===== src/rtl/pipe_gen.sv =====
// pipe_gen: producer end of the pipe-field shift chain.
// Emits the 16-bit column that enters the rightmost column of the scrolling
// field. It alternates SPACING empty columns with PIPE_W wall columns. Each
// pipe carries a gap whose position is drawn from a 16-bit Galois LFSR.
//
// Ports:
//   clk          in   system clock
//   reset        in   asynchronous, active-high reset
//   start        in   level; leaves IDLE when high (sampled only in IDLE)
//   shift_tick   in   one-cycle pulse; the field shifts and captures new_pipe
//   gameover     in   level; freezes all advancement while high
//   new_pipe     out  registered column for the next shift (1 = wall)
//   pipe_spawned out  one-cycle pulse when new_pipe becomes a pipe's first column
//   pipe_count   out  pipes spawned since reset, saturating at 255
//   busy         out  high in every state except IDLE
module pipe_gen #(
   parameter int          GAP_H   = 4,
   parameter int          PIPE_W  = 2,
   parameter int          SPACING = 5,
   parameter logic [15:0] SEED    = 16'hACE1
) (
   input  logic        clk,
   input  logic        reset,
   input  logic        start,
   input  logic        shift_tick,
   input  logic        gameover,
   output logic [15:0] new_pipe,
   output logic        pipe_spawned,
   output logic [7:0]  pipe_count,
   output logic        busy
);

   typedef enum logic [1:0] {
      IDLE  = 2'd0,
      SPACE = 2'd1,
      PIPE  = 2'd2
   } state_t;

   // The modulus keeps gap_top + GAP_H - 1 <= 14, so row 15 stays a wall.
   // The +1 offset keeps row 0 a wall.
   localparam logic [3:0]  GAP_MOD  = 4'(15 - GAP_H);
   localparam logic [15:0] GAP_MASK = 16'((32'd1 << GAP_H) - 32'd1);
   localparam logic [3:0]  SP_LAST  = 4'(SPACING - 1);
   localparam logic [3:0]  PW_LAST  = 4'(PIPE_W - 1);

   state_t      state_q, state_d;
   logic [3:0]  col_cnt_q, col_cnt_d;
   logic [15:0] lfsr_q, lfsr_d;
   logic [3:0]  gap_top_q, gap_top_d;
   logic [15:0] new_pipe_q, new_pipe_d;
   logic        spawn_q, spawn_d;
   logic [7:0]  count_q, count_d;

   logic        acc;
   logic [15:0] lfsr_step;
   logic [3:0]  gap_new;

   function automatic logic [15:0] wall_col(input logic [3:0] top);
      return ~(GAP_MASK << top);
   endfunction

   assign acc       = shift_tick & ~gameover & (state_q != IDLE);
   assign lfsr_step = {1'b0, lfsr_q[15:1]} ^ (lfsr_q[0] ? 16'hB400 : 16'h0000);
   // The gap uses the pre-advance LFSR value on the edge that enters PIPE.
   assign gap_new   = 4'd1 + (lfsr_q[3:0] % GAP_MOD);

   always_comb begin
      state_d    = state_q;
      col_cnt_d  = col_cnt_q;
      lfsr_d     = lfsr_q;
      gap_top_d  = gap_top_q;
      new_pipe_d = new_pipe_q;
      spawn_d    = 1'b0;
      count_d    = count_q;

      if (acc) lfsr_d = lfsr_step;

      case (state_q)
         IDLE: begin
            new_pipe_d = 16'h0000;
            // gameover only masks ticks, so start still takes effect here.
            if (start) begin
               state_d   = SPACE;
               col_cnt_d = 4'd0;
            end
         end
         SPACE: begin
            if (acc) begin
               if (col_cnt_q == SP_LAST) begin
                  state_d    = PIPE;
                  gap_top_d  = gap_new;
                  new_pipe_d = wall_col(gap_new);
                  col_cnt_d  = 4'd0;
                  spawn_d    = 1'b1;
                  if (count_q != 8'hFF) count_d = count_q + 8'd1;
               end else begin
                  col_cnt_d = col_cnt_q + 4'd1;
               end
            end
         end
         PIPE: begin
            if (acc) begin
               if (col_cnt_q == PW_LAST) begin
                  state_d    = SPACE;
                  new_pipe_d = 16'h0000;
                  col_cnt_d  = 4'd0;
               end else begin
                  col_cnt_d  = col_cnt_q + 4'd1;
                  new_pipe_d = wall_col(gap_top_q);
               end
            end
         end
         default: begin
            state_d    = IDLE;
            new_pipe_d = 16'h0000;
         end
      endcase
   end

   always_ff @(posedge clk or posedge reset) begin
      if (reset) begin
         state_q    <= IDLE;
         col_cnt_q  <= 4'd0;
         lfsr_q     <= SEED;
         gap_top_q  <= 4'd1;
         new_pipe_q <= 16'h0000;
         spawn_q    <= 1'b0;
         count_q    <= 8'd0;
      end else begin
         state_q    <= state_d;
         col_cnt_q  <= col_cnt_d;
         lfsr_q     <= lfsr_d;
         gap_top_q  <= gap_top_d;
         new_pipe_q <= new_pipe_d;
         spawn_q    <= spawn_d;
         count_q    <= count_d;
      end
   end

   assign new_pipe     = new_pipe_q;
   assign pipe_spawned = spawn_q;
   assign pipe_count   = count_q;
   assign busy         = (state_q != IDLE);

endmodule


===== config.mk =====
export PLATFORM = asap7
export DESIGN_NAME = pipe_gen
export DESIGN_NICKNAME = d
export VERILOG_FILES = /design/src/rtl/pipe_gen.sv
export SDC_FILE = /design/constraint.sdc
export NUM_CORES = 1
export LEC_CHECK = 0
export BUFFER_PORTS_ARGS = -buffer_cell BUFx3_ASAP7_75t_R
export CORE_ASPECT_RATIO = 1.5
export CORE_MARGIN = 1
export CORE_UTILIZATION = 35
export CORNER = TC
export CTS_CLUSTER_SIZE = 24
export DETAILED_ROUTE_END_ITERATION = 12
export GPL_TIMING_DRIVEN = 0
export PLACE_DENSITY_LB_ADDON = 0.15
export SETUP_SLACK_MARGIN = 5.0
export SLEW_MARGIN = 20
export SYNTH_ARGS = -nofsm -noshare
export SYNTH_HDL_FRONTEND = slang
export SYNTH_SLANG_ARGS = --single-unit

===== constraint.sdc =====
# times in ps, capacitances in fF
create_clock -name clk -period 820 [get_ports clk]
set_clock_uncertainty 10 [all_clocks]
set_input_delay 41 -clock clk [delete_from_list [all_inputs] [get_ports clk]]
set_output_delay 41 -clock clk [all_outputs]
set_load 0.5 [all_outputs]

## After elaboration in Yosys (flattened, before gate mapping)

Cells that the tools add are included.
W data, S select, Z words.

| storage, ports and cells | value |
|---|---|
| flip-flop bits (word level) | 51 |
| input port bits | 5 |
| word-level logic and storage cells | 58 |

| operators by class | value |
|---|---|
| add/sub/neg operators | 3 |
| divide/modulo/power cells | 1 |
| equal/unequal tests | 10 |
| shift-type cells | 2 |
| multiplexer cells | 21 |
| bitwise gates (word level) | 6 |
| reductions and logical operators | 8 |

Operator list:

| kind | count |
|---|---|
| $mux W16 | 5 |
| $not A16 Y16 | 2 |
| $pmux W16 S2 | 1 |
| $shl A4 B4 Y16 const A | 2 |
| $mux W4 | 5 |
| $xor A15 B16 Y16 | 1 |
| $pmux W4 S3 | 1 |
| $mux W2 | 5 |
| $ne A2 B2 Y1 const B | 5 |
| $add A8 B1 Y8 const B | 1 |
| $ne A8 B8 Y1 const B | 1 |
| $reduce_and A4 Y1 | 2 |
| $pmux W2 S3 | 1 |
| $reduce_and A3 Y1 | 2 |
| $reduce_and A5 Y1 | 1 |
| $add A1 B4 Y4 const A | 1 |
| $add A4 B1 Y4 const B | 1 |
| $eq A4 B1 Y1 const B | 1 |
| $eq A4 B3 Y1 const B | 1 |
| $mod A4 B4 Y4 const B | 1 |
| $mux W1 | 3 |
| $reduce_bool A3 Y1 | 1 |
| $and A1 B1 Y1 | 2 |
| $eq A2 B1 Y1 const B | 1 |
| other kinds (4) | 4 |

## Logic depth before layout (Yosys ltp)

Gate-level depths: netlist (run 1).

| logic depth | value |
|---|---|
| word-level depth | 7 |
| gate-level depth with buffers | 8 |

## Worst setup path before layout (run 1)

Ideal clock, no wire load.

| timing | value |
|---|---|
| path kind | register -> register |
| from | register state_q[0] |
| to | register count_q[6] (netlist: pipe_count[6]) |
| data arrival time | 258.1 ps |
| required time | 781.9 ps |
| slack | 523.8 ps |
| stages on the path, launching flop included | 7 |
| clock period less this slack | 296.2 ps |
| path through | DFFASRHQNx1 -> INVx3 -> NAND2x2 -> BUFx3 -> OR5x1 -> OR4x1 -> AOI22x1 |

| on the way | value |
|---|---|
| longest elaborated chain between the ends | 3 |

RTL lines:

| item | RTL line | source |
|---|---|---|
| start, declared | 46 | `state_t state_q, state_d;` |
| start signal, assigned | 130 | `state_q <= state_d;` |
| $reduce_bool A2 Y1 | 62 | `assign acc = shift_tick & ~gameover & (state_q != IDLE);` |
| $and A1 B1 Y1 | 62 |  |
| $reduce_and A4 Y1 (no source line) (*) | -- |  |
| end signal, assigned | 136 | `count_q <= count_d;` |
| end, declared | 52 | `logic [7:0] count_q, count_d;` |

Mark *: on every way between the ends. The rest lies on a longest branch, timed or not.
A chain may end at the register's enable or synchronous reset.

## Worst setup path in the final report (run 1)

Same ends and word-level chain as after synthesis.

==> results of run 1 <==
-- layer usage --
| layer | up-vias | wire [um] |
|---|---|---|
| M4 | 32 | 41 |
| M2 | 1649 | 292 |
| M7 | - | 0 |
| M3 | 110 | 460 |
| M1 | 1175 | - |
| M5 | 0 | 31 |
| M6 | 0 | 0 |
-- cells in the mapped netlist, drive strengths merged, types with 2 or more instances --
library cell  number  share of area (%)
OR4                6                1.4
OR3               14                2.8
AOI21             15                4.0
XOR2               5                1.8
AND3               6                1.2
OA33               6                2.0
NOR2              10                2.0
DFFASRHQN         51                 44
NAND2             26                5.6
AND4               5                1.2
OA211              4                1.1
XNOR2              8                3.0
OAI21              3               0.80
AOI22              8                2.7
INV               42                4.4
AND2              18                3.6
BUF               15                3.3
AO21              17                3.4
AO32               8                2.1
OA21              26                6.1
OR5                2               0.53
OR2                3               0.60
-- sequential cells by signal (all words and copies together) (netlist names) --
signal,flops
pipe_spawned,1
state_q,2
col_cnt_q,4
gap_top_q,4
new_pipe,16
lfsr_q,16
pipe_count,8
-- cell families (layout without fill, tap and decap cells) --
logic type	after synthesis	count (layout)	synth area share, %
buffers and inverters	57	100	7.63
other	1	51	0.100
DFF	51	51	44.2
and+or+nand+nor	91	91	19.3
AOI/OAI and AO/OA	91	91	24.0
xor gates and xnor gates	13	13	4.80
-- cell usage in the layout, fill, tap and decap left out, drive strengths merged, types with 8 or more instances in the layout --
master / instances
BUF: 56
DFFASRHQN: 51
TIEHI: 51
INV: 44
OA21: 26
NAND2: 26
AND2: 18
AO21: 17
AOI21: 15
OR3: 14
NOR2: 10
AOI22: 8
AO32: 8
XNOR2: 8
-- what timing repair did --
action,CTS,global route
hold buffers,3,0
setup buffers,0,0
hold endpoints to repair,13,0
setup endpoints to repair,0,0
-- cell type report --
cell class              instances  area, um2
fillers                       695       69.3
multi-input cells             195       21.0
flip-flops and latches         51       19.3
repair buffers                 35       3.40
well taps                     100       2.92
tie cells                      51       2.23
inverters                      42       1.92
plain buffers                  15       1.43
clock buffers                   6      0.685
clock inverters                 2      0.190
-- path summary, 6_finish.rpt --
path / start / end / slack, ps
max: state_q[0] / pipe_count[6] / 504
min: reset / pipe_count[1] / 11
max reg2reg: state_q[0] / pipe_count[6] / 504
min reg2reg: new_pipe[7] / new_pipe[7] / 45
max in group asynchronous: reset / lfsr_q[0] / 706
min in group clk: start / col_cnt_q[3] / 14
-- tightest hold or removal path, delay by kind of cell --
| family | cells | cell delay (ps) |
|---|---|---|
| buffers and inverters | 4 | 76 |
-- through the flow --
step	hold WS (ps)	cell area, um2
detailed placement	46.9	52.0
global route	11.8	53.1
CTS	11.3	53.1
floorplan	45.2	45.9
finish	10.6	53.1
global placement	47.0	51.5
-- report_power, final --
part / total, mW / internal, mW / switching, mW
Clock: 0.0416 / 0.0166 / 0.0250
Sequential: 0.141 / 0.118 / 0.0228
Combinational: 0.240 / 0.123 / 0.117
==> impl_metrics.env, run 1 <==
export IMPL_critical_path_max_stage_delay_ps=95
export IMPL_vias=2966
export IMPL_timing_fmax_mhz=3170
export IMPL_syn_area_per_cell_um2=0.144
export IMPL_dieArea_um2=175
export IMPL_required_ps=851
export IMPL_endpoint_kind="flop"
export IMPL_crit_path_max_fanout=10
export IMPL_gp_congestion=0.539
export IMPL_n_antenna_cell=0
export IMPL_crit_cells=6
export IMPL_rows=50
export IMPL_slew_viol_final=0
export IMPL_die_w_um=11.1
export IMPL_core_um2=122
export IMPL_wl_per_cell_um=1.66
export IMPL_grtUsagem2_pct=12.2
export IMPL_grt_use_total_pct=6.09
export IMPL_power_total_mw=0.422
export IMPL_drive_gt1_share_pct=34.5
export IMPL_ys_flop_type="DFFASRHQNx1"
export IMPL_netlist_instances=304
export IMPL_port_buffers=30
export IMPL_drc_errors=0
export IMPL_cts_root_buffer="BUFx4"
export IMPL_utilization_pct=43.4
export IMPL_htreeDepth=2
export IMPL_crit_chain="INVx3 -> NAND2x2 -> BUFx3 -> OR5x1 -> OR4x1 -> AOI22x1"
export IMPL_fin_crit_sh_pct=38.5
export IMPL_place_inst=486
export IMPL_critical_path_class="flop to flop"
export IMPL_cap_viol_max_count=0
export IMPL_peakVddDrop_v=0.00175
export IMPL_worst_slew_pin_slew_ps=84.0
export IMPL_outcome="complete, no violations"
export IMPL_cpMaxStageDelayCell="DFFASRHQNx1"
export IMPL_yosysSeqAreaShare_pct=44.2
export IMPL_cts_buffers=5
export IMPL_tritoncts="done"
export IMPL_r2r_cells=6
export IMPL_stdcell_count=497
export IMPL_cts_num_sinks=51
export IMPL_nets=401
export IMPL_dp_slack_ps=506
export IMPL_grt_max_degree=23
export IMPL_power_density_nw_per_um2=7950
export IMPL_rsz0062_at_grt="false"
export IMPL_die_y_um=15.7
export IMPL_synth_warnings=1
export IMPL_clock_latency_ps=60
export IMPL_use_m4_pct=1.32
export IMPL_cts_buffer_depth=2
export IMPL_leakage_nw=38.7
export IMPL_io_pins=31
export IMPL_viasPerCell=5.97
export IMPL_grt_use_m3_pct=13.7
export IMPL_antenna_left=0
export IMPL_yosysUniqueCellTypes=34
export IMPL_fin_setup_tns_ps=0
export IMPL_fin_crit_ps=316
export IMPL_grt_pass1_wl_mm=1.38
export IMPL_ctsResizeCount=0
export IMPL_min_path_type="primary input to asynchronous set/reset pin"
export IMPL_area_delta_synth_final_pct=21.5
export IMPL_grt_overflow=0
export IMPL_setup_viol=0
export IMPL_ys_ff_latch=51
export IMPL_hold_violations=0
export IMPL_cp_top_family="simple AND/OR/NAND/NOR gates"
export IMPL_first_pass_iters=4
export IMPL_cp_arrival_ps=347
export IMPL_grt_most_used_layer="M3"
export IMPL_initial_core_util_pct=35.7
export IMPL_dpl_hpwl_um=651
export IMPL_drt_iter0_drc=60
export IMPL_cp_num_buf_inv=2
export IMPL_path_clk_slew_ps=31
export IMPL_ys_async_sr_fraction_pct=100
export IMPL_worstSetupStartpointType="flop"
export IMPL_drt_wl_total_um=826
export IMPL_fin_ws_ps=504
export IMPL_grt_pass1_vias=2843
export IMPL_relSlewSlack_pct=73.7
export IMPL_netlist_area_um2=43.7
Power figures use the tool's default switching activity.
==> inputs of run 2 (changes only) <==
Settings changed: ABC_AREA set to 1.
Clock period 820 ps to 290 ps, I/O delays scaled along.
==> impl_metrics.env, run 2 <==
export IMPL_outcome="finished, violations left"
export IMPL_failed_checks="setup timing"
export IMPL_first_pass_iters=4
export IMPL_rows=51
export IMPL_peakVddDrop_v=0.00640
export IMPL_n_antenna_cell=0
export IMPL_power_total_mw=1.50
export IMPL_stdcell_count=576
export IMPL_viasPerCell=5.40
export IMPL_hold_violations=0
export IMPL_reg2reg_from="state_q[0]"
export IMPL_vias=3110
export IMPL_synth_top_area_share_pct=43.1
export IMPL_setup_viol=2
export IMPL_layout_commonest_cell="BUFx3"
export IMPL_port_buffers=30
export IMPL_crit_path_max_fanout=4
export IMPL_ys_async_sr_fraction_pct=100
export IMPL_drt_wl_total_um=839
export IMPL_synth_comb_area_leader="compound AO/OA/AOI/OAI gates"
export IMPL_cts_root_buffer="BUFx4"
export IMPL_critical_path_class="flop to flop"
export IMPL_htreeDepth=2
export IMPL_core_um2=126
export IMPL_fin_crit_sh_pct=100
export IMPL_area_delta_synth_final_pct=33.1
export IMPL_grt_use_total_pct=6.19
export IMPL_cap_viol_max_count=0
export IMPL_slew_viol_final=0
export IMPL_wl_m2_um=289
export IMPL_synth_adder_area_share_pct=0
export IMPL_placed_area_um2=53.5
export IMPL_fin_area_um2=59.7
export IMPL_regToRegSetupSlack_ps=-0.4
export IMPL_mostFrequentLayoutCells="66 x BUFx3, 51 x DFFASRHQNx1, 51 x TIEHIx1"
export IMPL_netlist_instances=337
export IMPL_synth_warnings=1
export IMPL_wl_per_cell_um=1.46
export IMPL_min_path_type="primary input to flop"
export IMPL_power_density_nw_per_um2=25200
export IMPL_timing_fmax_mhz=3440
export IMPL_worstSetupStartpointType="flop"
export IMPL_crit_start="state_q[0]"
export IMPL_clock_latency_ps=60
export IMPL_dpl_hpwl_um=638
export IMPL_drive_gt1_share_pct=36.7
export IMPL_grt_max_degree=23
export IMPL_dieArea_um2=179
export IMPL_grt_pass1_wl_mm=1.43
export IMPL_wl_m3_um=480
export IMPL_rsz0062_at_grt="true"
export IMPL_nets=478
export IMPL_utilization_pct=47.3
export IMPL_die_y_um=15.9
export IMPL_path_clk_slew_ps=29
export IMPL_gp_congestion=0.568
export IMPL_cts_buffers=5
export IMPL_grt_overflow=0
export IMPL_fin_ws_ps=-0.353
export IMPL_die_w_um=11.2
export IMPL_synth_simple_area_share_pct=20.7
export IMPL_cts_buffer_depth=2
export IMPL_drt_iter0_drc=57
export IMPL_hold_slack_ps=6.28
export IMPL_netlist_area_um2=44.9
export IMPL_ys_ff_latch=51
export IMPL_synth_area_leaders="DFFASRHQNx1 43%, AOI21x1 6.8%, AO21x1 6.6%"
export IMPL_synth_commonest_cells="56 x INVx1, 51 x DFFASRHQNx1, 34 x AO21x1, 27 x NAND2x1"
export IMPL_antenna_left=0
export IMPL_ys_flop_type="DFFASRHQNx1"
export IMPL_tritoncts="done"
export IMPL_fin_crit_ps=290
export IMPL_leakage_nw=47.0
export IMPL_place_inst=521
export IMPL_min_from="start"
export IMPL_cts_num_sinks=51
export IMPL_wl_m4_um=38
export IMPL_synth_top_area_cell="DFFASRHQNx1"
export IMPL_initial_core_util_pct=35.5
export IMPL_fill_cells=715
export IMPL_yosysUniqueCellTypes=27
export IMPL_endpoint_kind="flop"
export IMPL_relSlewSlack_pct=76.3
export IMPL_cp_arrival_ps=324
export IMPL_syn_area_per_cell_um2=0.133
export IMPL_required_ps=323
export IMPL_io_pins=31
export IMPL_worst_slew_pin_slew_ps=75.8
export IMPL_synth_compound_area_share_pct=23.4
export IMPL_synth_most_common_cell="INVx1"
export IMPL_synthXorXnorAreaFrac_pct=4.68
export IMPL_grt_pass1_vias=3086
export IMPL_drc_errors=0
export IMPL_yosysSeqAreaShare_pct=43.1
==> run 2: cell types whose count changed in the layout (fill, tap and decap cells not counted), sizes merged, moves of 8 or more <==
| cell | delta |
|---|---|
| OAI21 | +20 |
| BUF | +41 |
| INV | +18 |
| OA21 | -19 |
| AO32 | -8 |
| XNOR2 | -8 |
| NOR2 | +15 |
| AND2 | +8 |
| AO21 | +17 |
| XOR2 | +8 |
| AOI21 | +11 |
==> run 2: what timing repair did <==
action	CTS	global route
setup buffers	31	10
pin swaps	12	20
gates cloned	0	1
hold endpoints to repair	55	0
gates resized for setup	23	15
setup endpoints to repair	28	25
hold buffers	6	0
==> run 2: worst max-delay path, stage by stage (launching register included) <==
cell         delay, ps
DFFASRHQNx1         65
BUFx3               26
NAND2x2             14
AND3x4              32
INVx4                7
OR3x1               31
BUFx6f              20
AOI21x1             18
BUFx3               25
OAI21x1             12
NAND2x1             13
==> run 2: power by group <==
group / internal, mW / total [mW] / switching, mW
logic: 0.512 / 0.999 / 0.487
clock network: 0.0496 / 0.120 / 0.0708
registers: 0.323 / 0.385 / 0.0619
total: 0.884 / 1.50 / 0.619
==> run 2: area by class of cell <==
class | count | area, um2 | area share, %
timing repair buffer | 79 | 7.58 | 12.7
clock buffer | 6 | 0.714 | 1.20
inverter | 60 | 2.99 | 5.00
clock inverter | 2 | 0.175 | 0.293
tie | 51 | 2.23 | 3.73
sequential | 51 | 19.3 | 32.4
buffer | 12 | 1.27 | 2.12
tap | 102 | 2.97 | 4.98
multi-input combinational | 213 | 22.5 | 37.6
==> run 2: path summary, 6_finish.rpt <==
| check | cells after the start | endpoint |
|---|---|---|
| worst min-delay path | 5 | state_q[1] |
| min in group asynchronous | 6 | pipe_count[0] |
| worst max-delay path | 10 | pipe_count[6] |
| worst max register to register | 10 | pipe_count[6] |
| max in group asynchronous | 6 | gap_top_q[0] |
| worst min register to register | 1 | new_pipe[0] |
==> run 2: per-layer routing <==
layer	share of wire [%]	GRT usage (%)	up-vias
M7	0	0	-
M6	0	0	0
M5	3.6	2.18	0
M4	4.5	1.51	21
M3	57	14.2	79
M2	34	11.9	1718
M1	-	-	1292
==> run 2: through the flow <==
| step | setup TNS (ps) | setup slack (ps) |
|---|---|---|
| detailed placement | -795 | -56.3 |
| global placement | -862 | -50.4 |
| CTS | -3.90 | -2.19 |
| global route | -81.3 | -8.41 |
| finish | -0.435 | -0.353 |
| floorplan | -269 | -30.6 |
==> run 2: cell families after synthesis <==
kind of cell	Yosys count
simple gates	103
xor+xnor	13
buf+inv	72
compound gates	97
other cells	1
flops	51
==> inputs of run 3 (changes only) <==
Settings changed: CTS_BUF_LIST set to BUFx16f_ASAP7_75t_R.
==> impl_metrics.env, run 3 (same netlist as run 2, synthesis figures left out) <==
export IMPL_outcome="complete, no violations"
export IMPL_drc_errors=0
export IMPL_tritoncts="done"
export IMPL_layout_commonest_cell="BUFx3"
export IMPL_nets=476
export IMPL_core_um2=126
export IMPL_htreeDepth=2
export IMPL_timing_fmax_mhz=3480
export IMPL_antenna_left=0
export IMPL_reg2reg_from="state_q[0]"
export IMPL_critical_path_class="flop to flop"
export IMPL_power_density_nw_per_um2=26500
export IMPL_die_w_um=11.2
export IMPL_dpl_hpwl_um=638
export IMPL_vias=3178
export IMPL_crit_path_max_fanout=4
export IMPL_cp_top_family="simple AND/OR/NAND/NOR gates"
export IMPL_dieArea_um2=179
export IMPL_slew_viol_final=0
export IMPL_grt_max_degree=23
export IMPL_required_ps=303
export IMPL_grt_pass1_wl_mm=1.42
export IMPL_peakVddDrop_v=0.00675
export IMPL_mostFrequentLayoutCells="65 x BUFx3, 51 x DFFASRHQNx1, 51 x TIEHIx1"
export IMPL_rsz0062_at_grt="true"
export IMPL_drive_gt1_share_pct=36.7
export IMPL_setup_viol=0
export IMPL_die_y_um=15.9
export IMPL_fin_crit_ps=287
export IMPL_cts_num_sinks=51
export IMPL_critical_path_max_stage_delay_ps=60
export IMPL_r2r_cells=10
export IMPL_regToRegSetupSlack_ps=3
export IMPL_crit_top_cell="BUFx3"
export IMPL_fin_crit_sh_pct=99.1
export IMPL_cpMaxStageDelayCell="DFFASRHQNx1"
export IMPL_area_delta_synth_final_pct=35.3
export IMPL_cap_viol_max_count=0
export IMPL_viasPerCell=5.54
export IMPL_clock_latency_ps=42
export IMPL_io_pins=31
export IMPL_path_clk_slew_ps=12
export IMPL_worst_slew_pin_slew_ps=77.6
export IMPL_dp_slack_ps=-56.3
export IMPL_grt_pass1_vias=3056
export IMPL_fin_setup_tns_ps=0
export IMPL_drt_wl_total_um=859
export IMPL_rows=51
export IMPL_grt_use_total_pct=6.20
export IMPL_min_path_type="primary input to asynchronous set/reset pin"
export IMPL_endpoint_kind="flop"
export IMPL_cts_buffer_depth=2
export IMPL_worstSetupStartpointType="flop"
export IMPL_hold_violations=0
export IMPL_first_pass_iters=3
export IMPL_power_total_mw=1.61
export IMPL_port_buffers=30
export IMPL_cp_arrival_ps=300
export IMPL_cp_num_buf_inv=4
export IMPL_leakage_nw=48.8
export IMPL_cts_root_buffer="BUFx16f"
export IMPL_gp_congestion=0.568
export IMPL_initial_core_util_pct=35.5
export IMPL_r2r_end="pipe_count[6]"
export IMPL_relSlewSlack_pct=75.8
export IMPL_n_antenna_cell=0
export IMPL_crit_cells=10
export IMPL_cts_buffers=5
export IMPL_fin_ws_ps=2.66
export IMPL_grt_overflow=0
export IMPL_wl_per_cell_um=1.50
export IMPL_crit_chain="BUFx3 -> NAND2x2 -> AND3x4 -> INVx4 -> OR3x1 -> BUFx6f -> AOI21x1 -> BUFx3 -> OAI21x1 -> NAND2x1"
export IMPL_drt_iter0_drc=70
run 3: timing repair:
item / 4_1_cts / 5_1_grt
setup buffers: 27 / 14
cloned: 0 / 2
endpoints found under the hold margin: 9 / 0
resized for setup: 20 / 22
endpoints found under the setup margin: 28 / 24
hold buffers: 3 / 0
pin swaps: 8 / 21
run 3: worst min-delay path, cell delays in order:
cell	delay, ps
BUFx2	15
BUFx3	16
BUFx2	18
INVx2	25
run 3: worst max path at each step:
| stage | start | to | slack (ps) |
|---|---|---|---|
| 2_1_floorplan | state_q[1] | pipe_count[0] | -31 |
| 3_3_place_gp | state_q[1] | pipe_count[6] | -50 |
| 3_5_place_dp | state_q[1] | pipe_count[6] | -56 |
| 4_1_cts | state_q[0] | pipe_count[6] | 0.02 |
| 5_1_grt | state_q[0] | pipe_count[6] | -7 |
| 6_report | state_q[0] | pipe_count[6] | 3 |
run 3: area by class of cell:
class	count	area (um2)
sequential	51	19.3
clock buffer	5	1.60
fill	715	65.7
tie	51	2.23
inverter	60	2.97
multi-input combinational	213	22.6
buffer	12	1.27
timing repair buffer	77	7.54
tap	102	2.97
clock inverter	3	0.233
run 3: power breakdown:
part | internal, mW | switching, mW | total, mW
Sequential | 0.326 | 0.0591 | 0.385
Combinational | 0.516 | 0.499 | 1.01
Clock | 0.124 | 0.0839 | 0.208
Total | 0.966 | 0.642 | 1.61
run 3: through the flow:
| step | area, um2 | utilization [%] | hold slack [ps] | cells |
|---|---|---|---|---|
| CTS | 58.5 | 46.3 | 6.31 | 558 |
| floorplan | 47.3 | - | 24.2 | 387 |
| finish | 60.7 | 48.1 | 8.74 | 574 |
| detailed placement | 53.5 | 42.3 | 17.7 | 521 |
| global route | 60.7 | 48.1 | 7.20 | 574 |
| global placement | 52.9 | 41.9 | 42.3 | 519 |
run 3: layer usage:
metal	share of wire, %	track usage [%]	wire, um
M7	0	0	0
M6	0	0	0
M5	4.1	2.42	35
M4	5.0	1.65	43
M3	56	13.9	485
M2	34	12.0	294
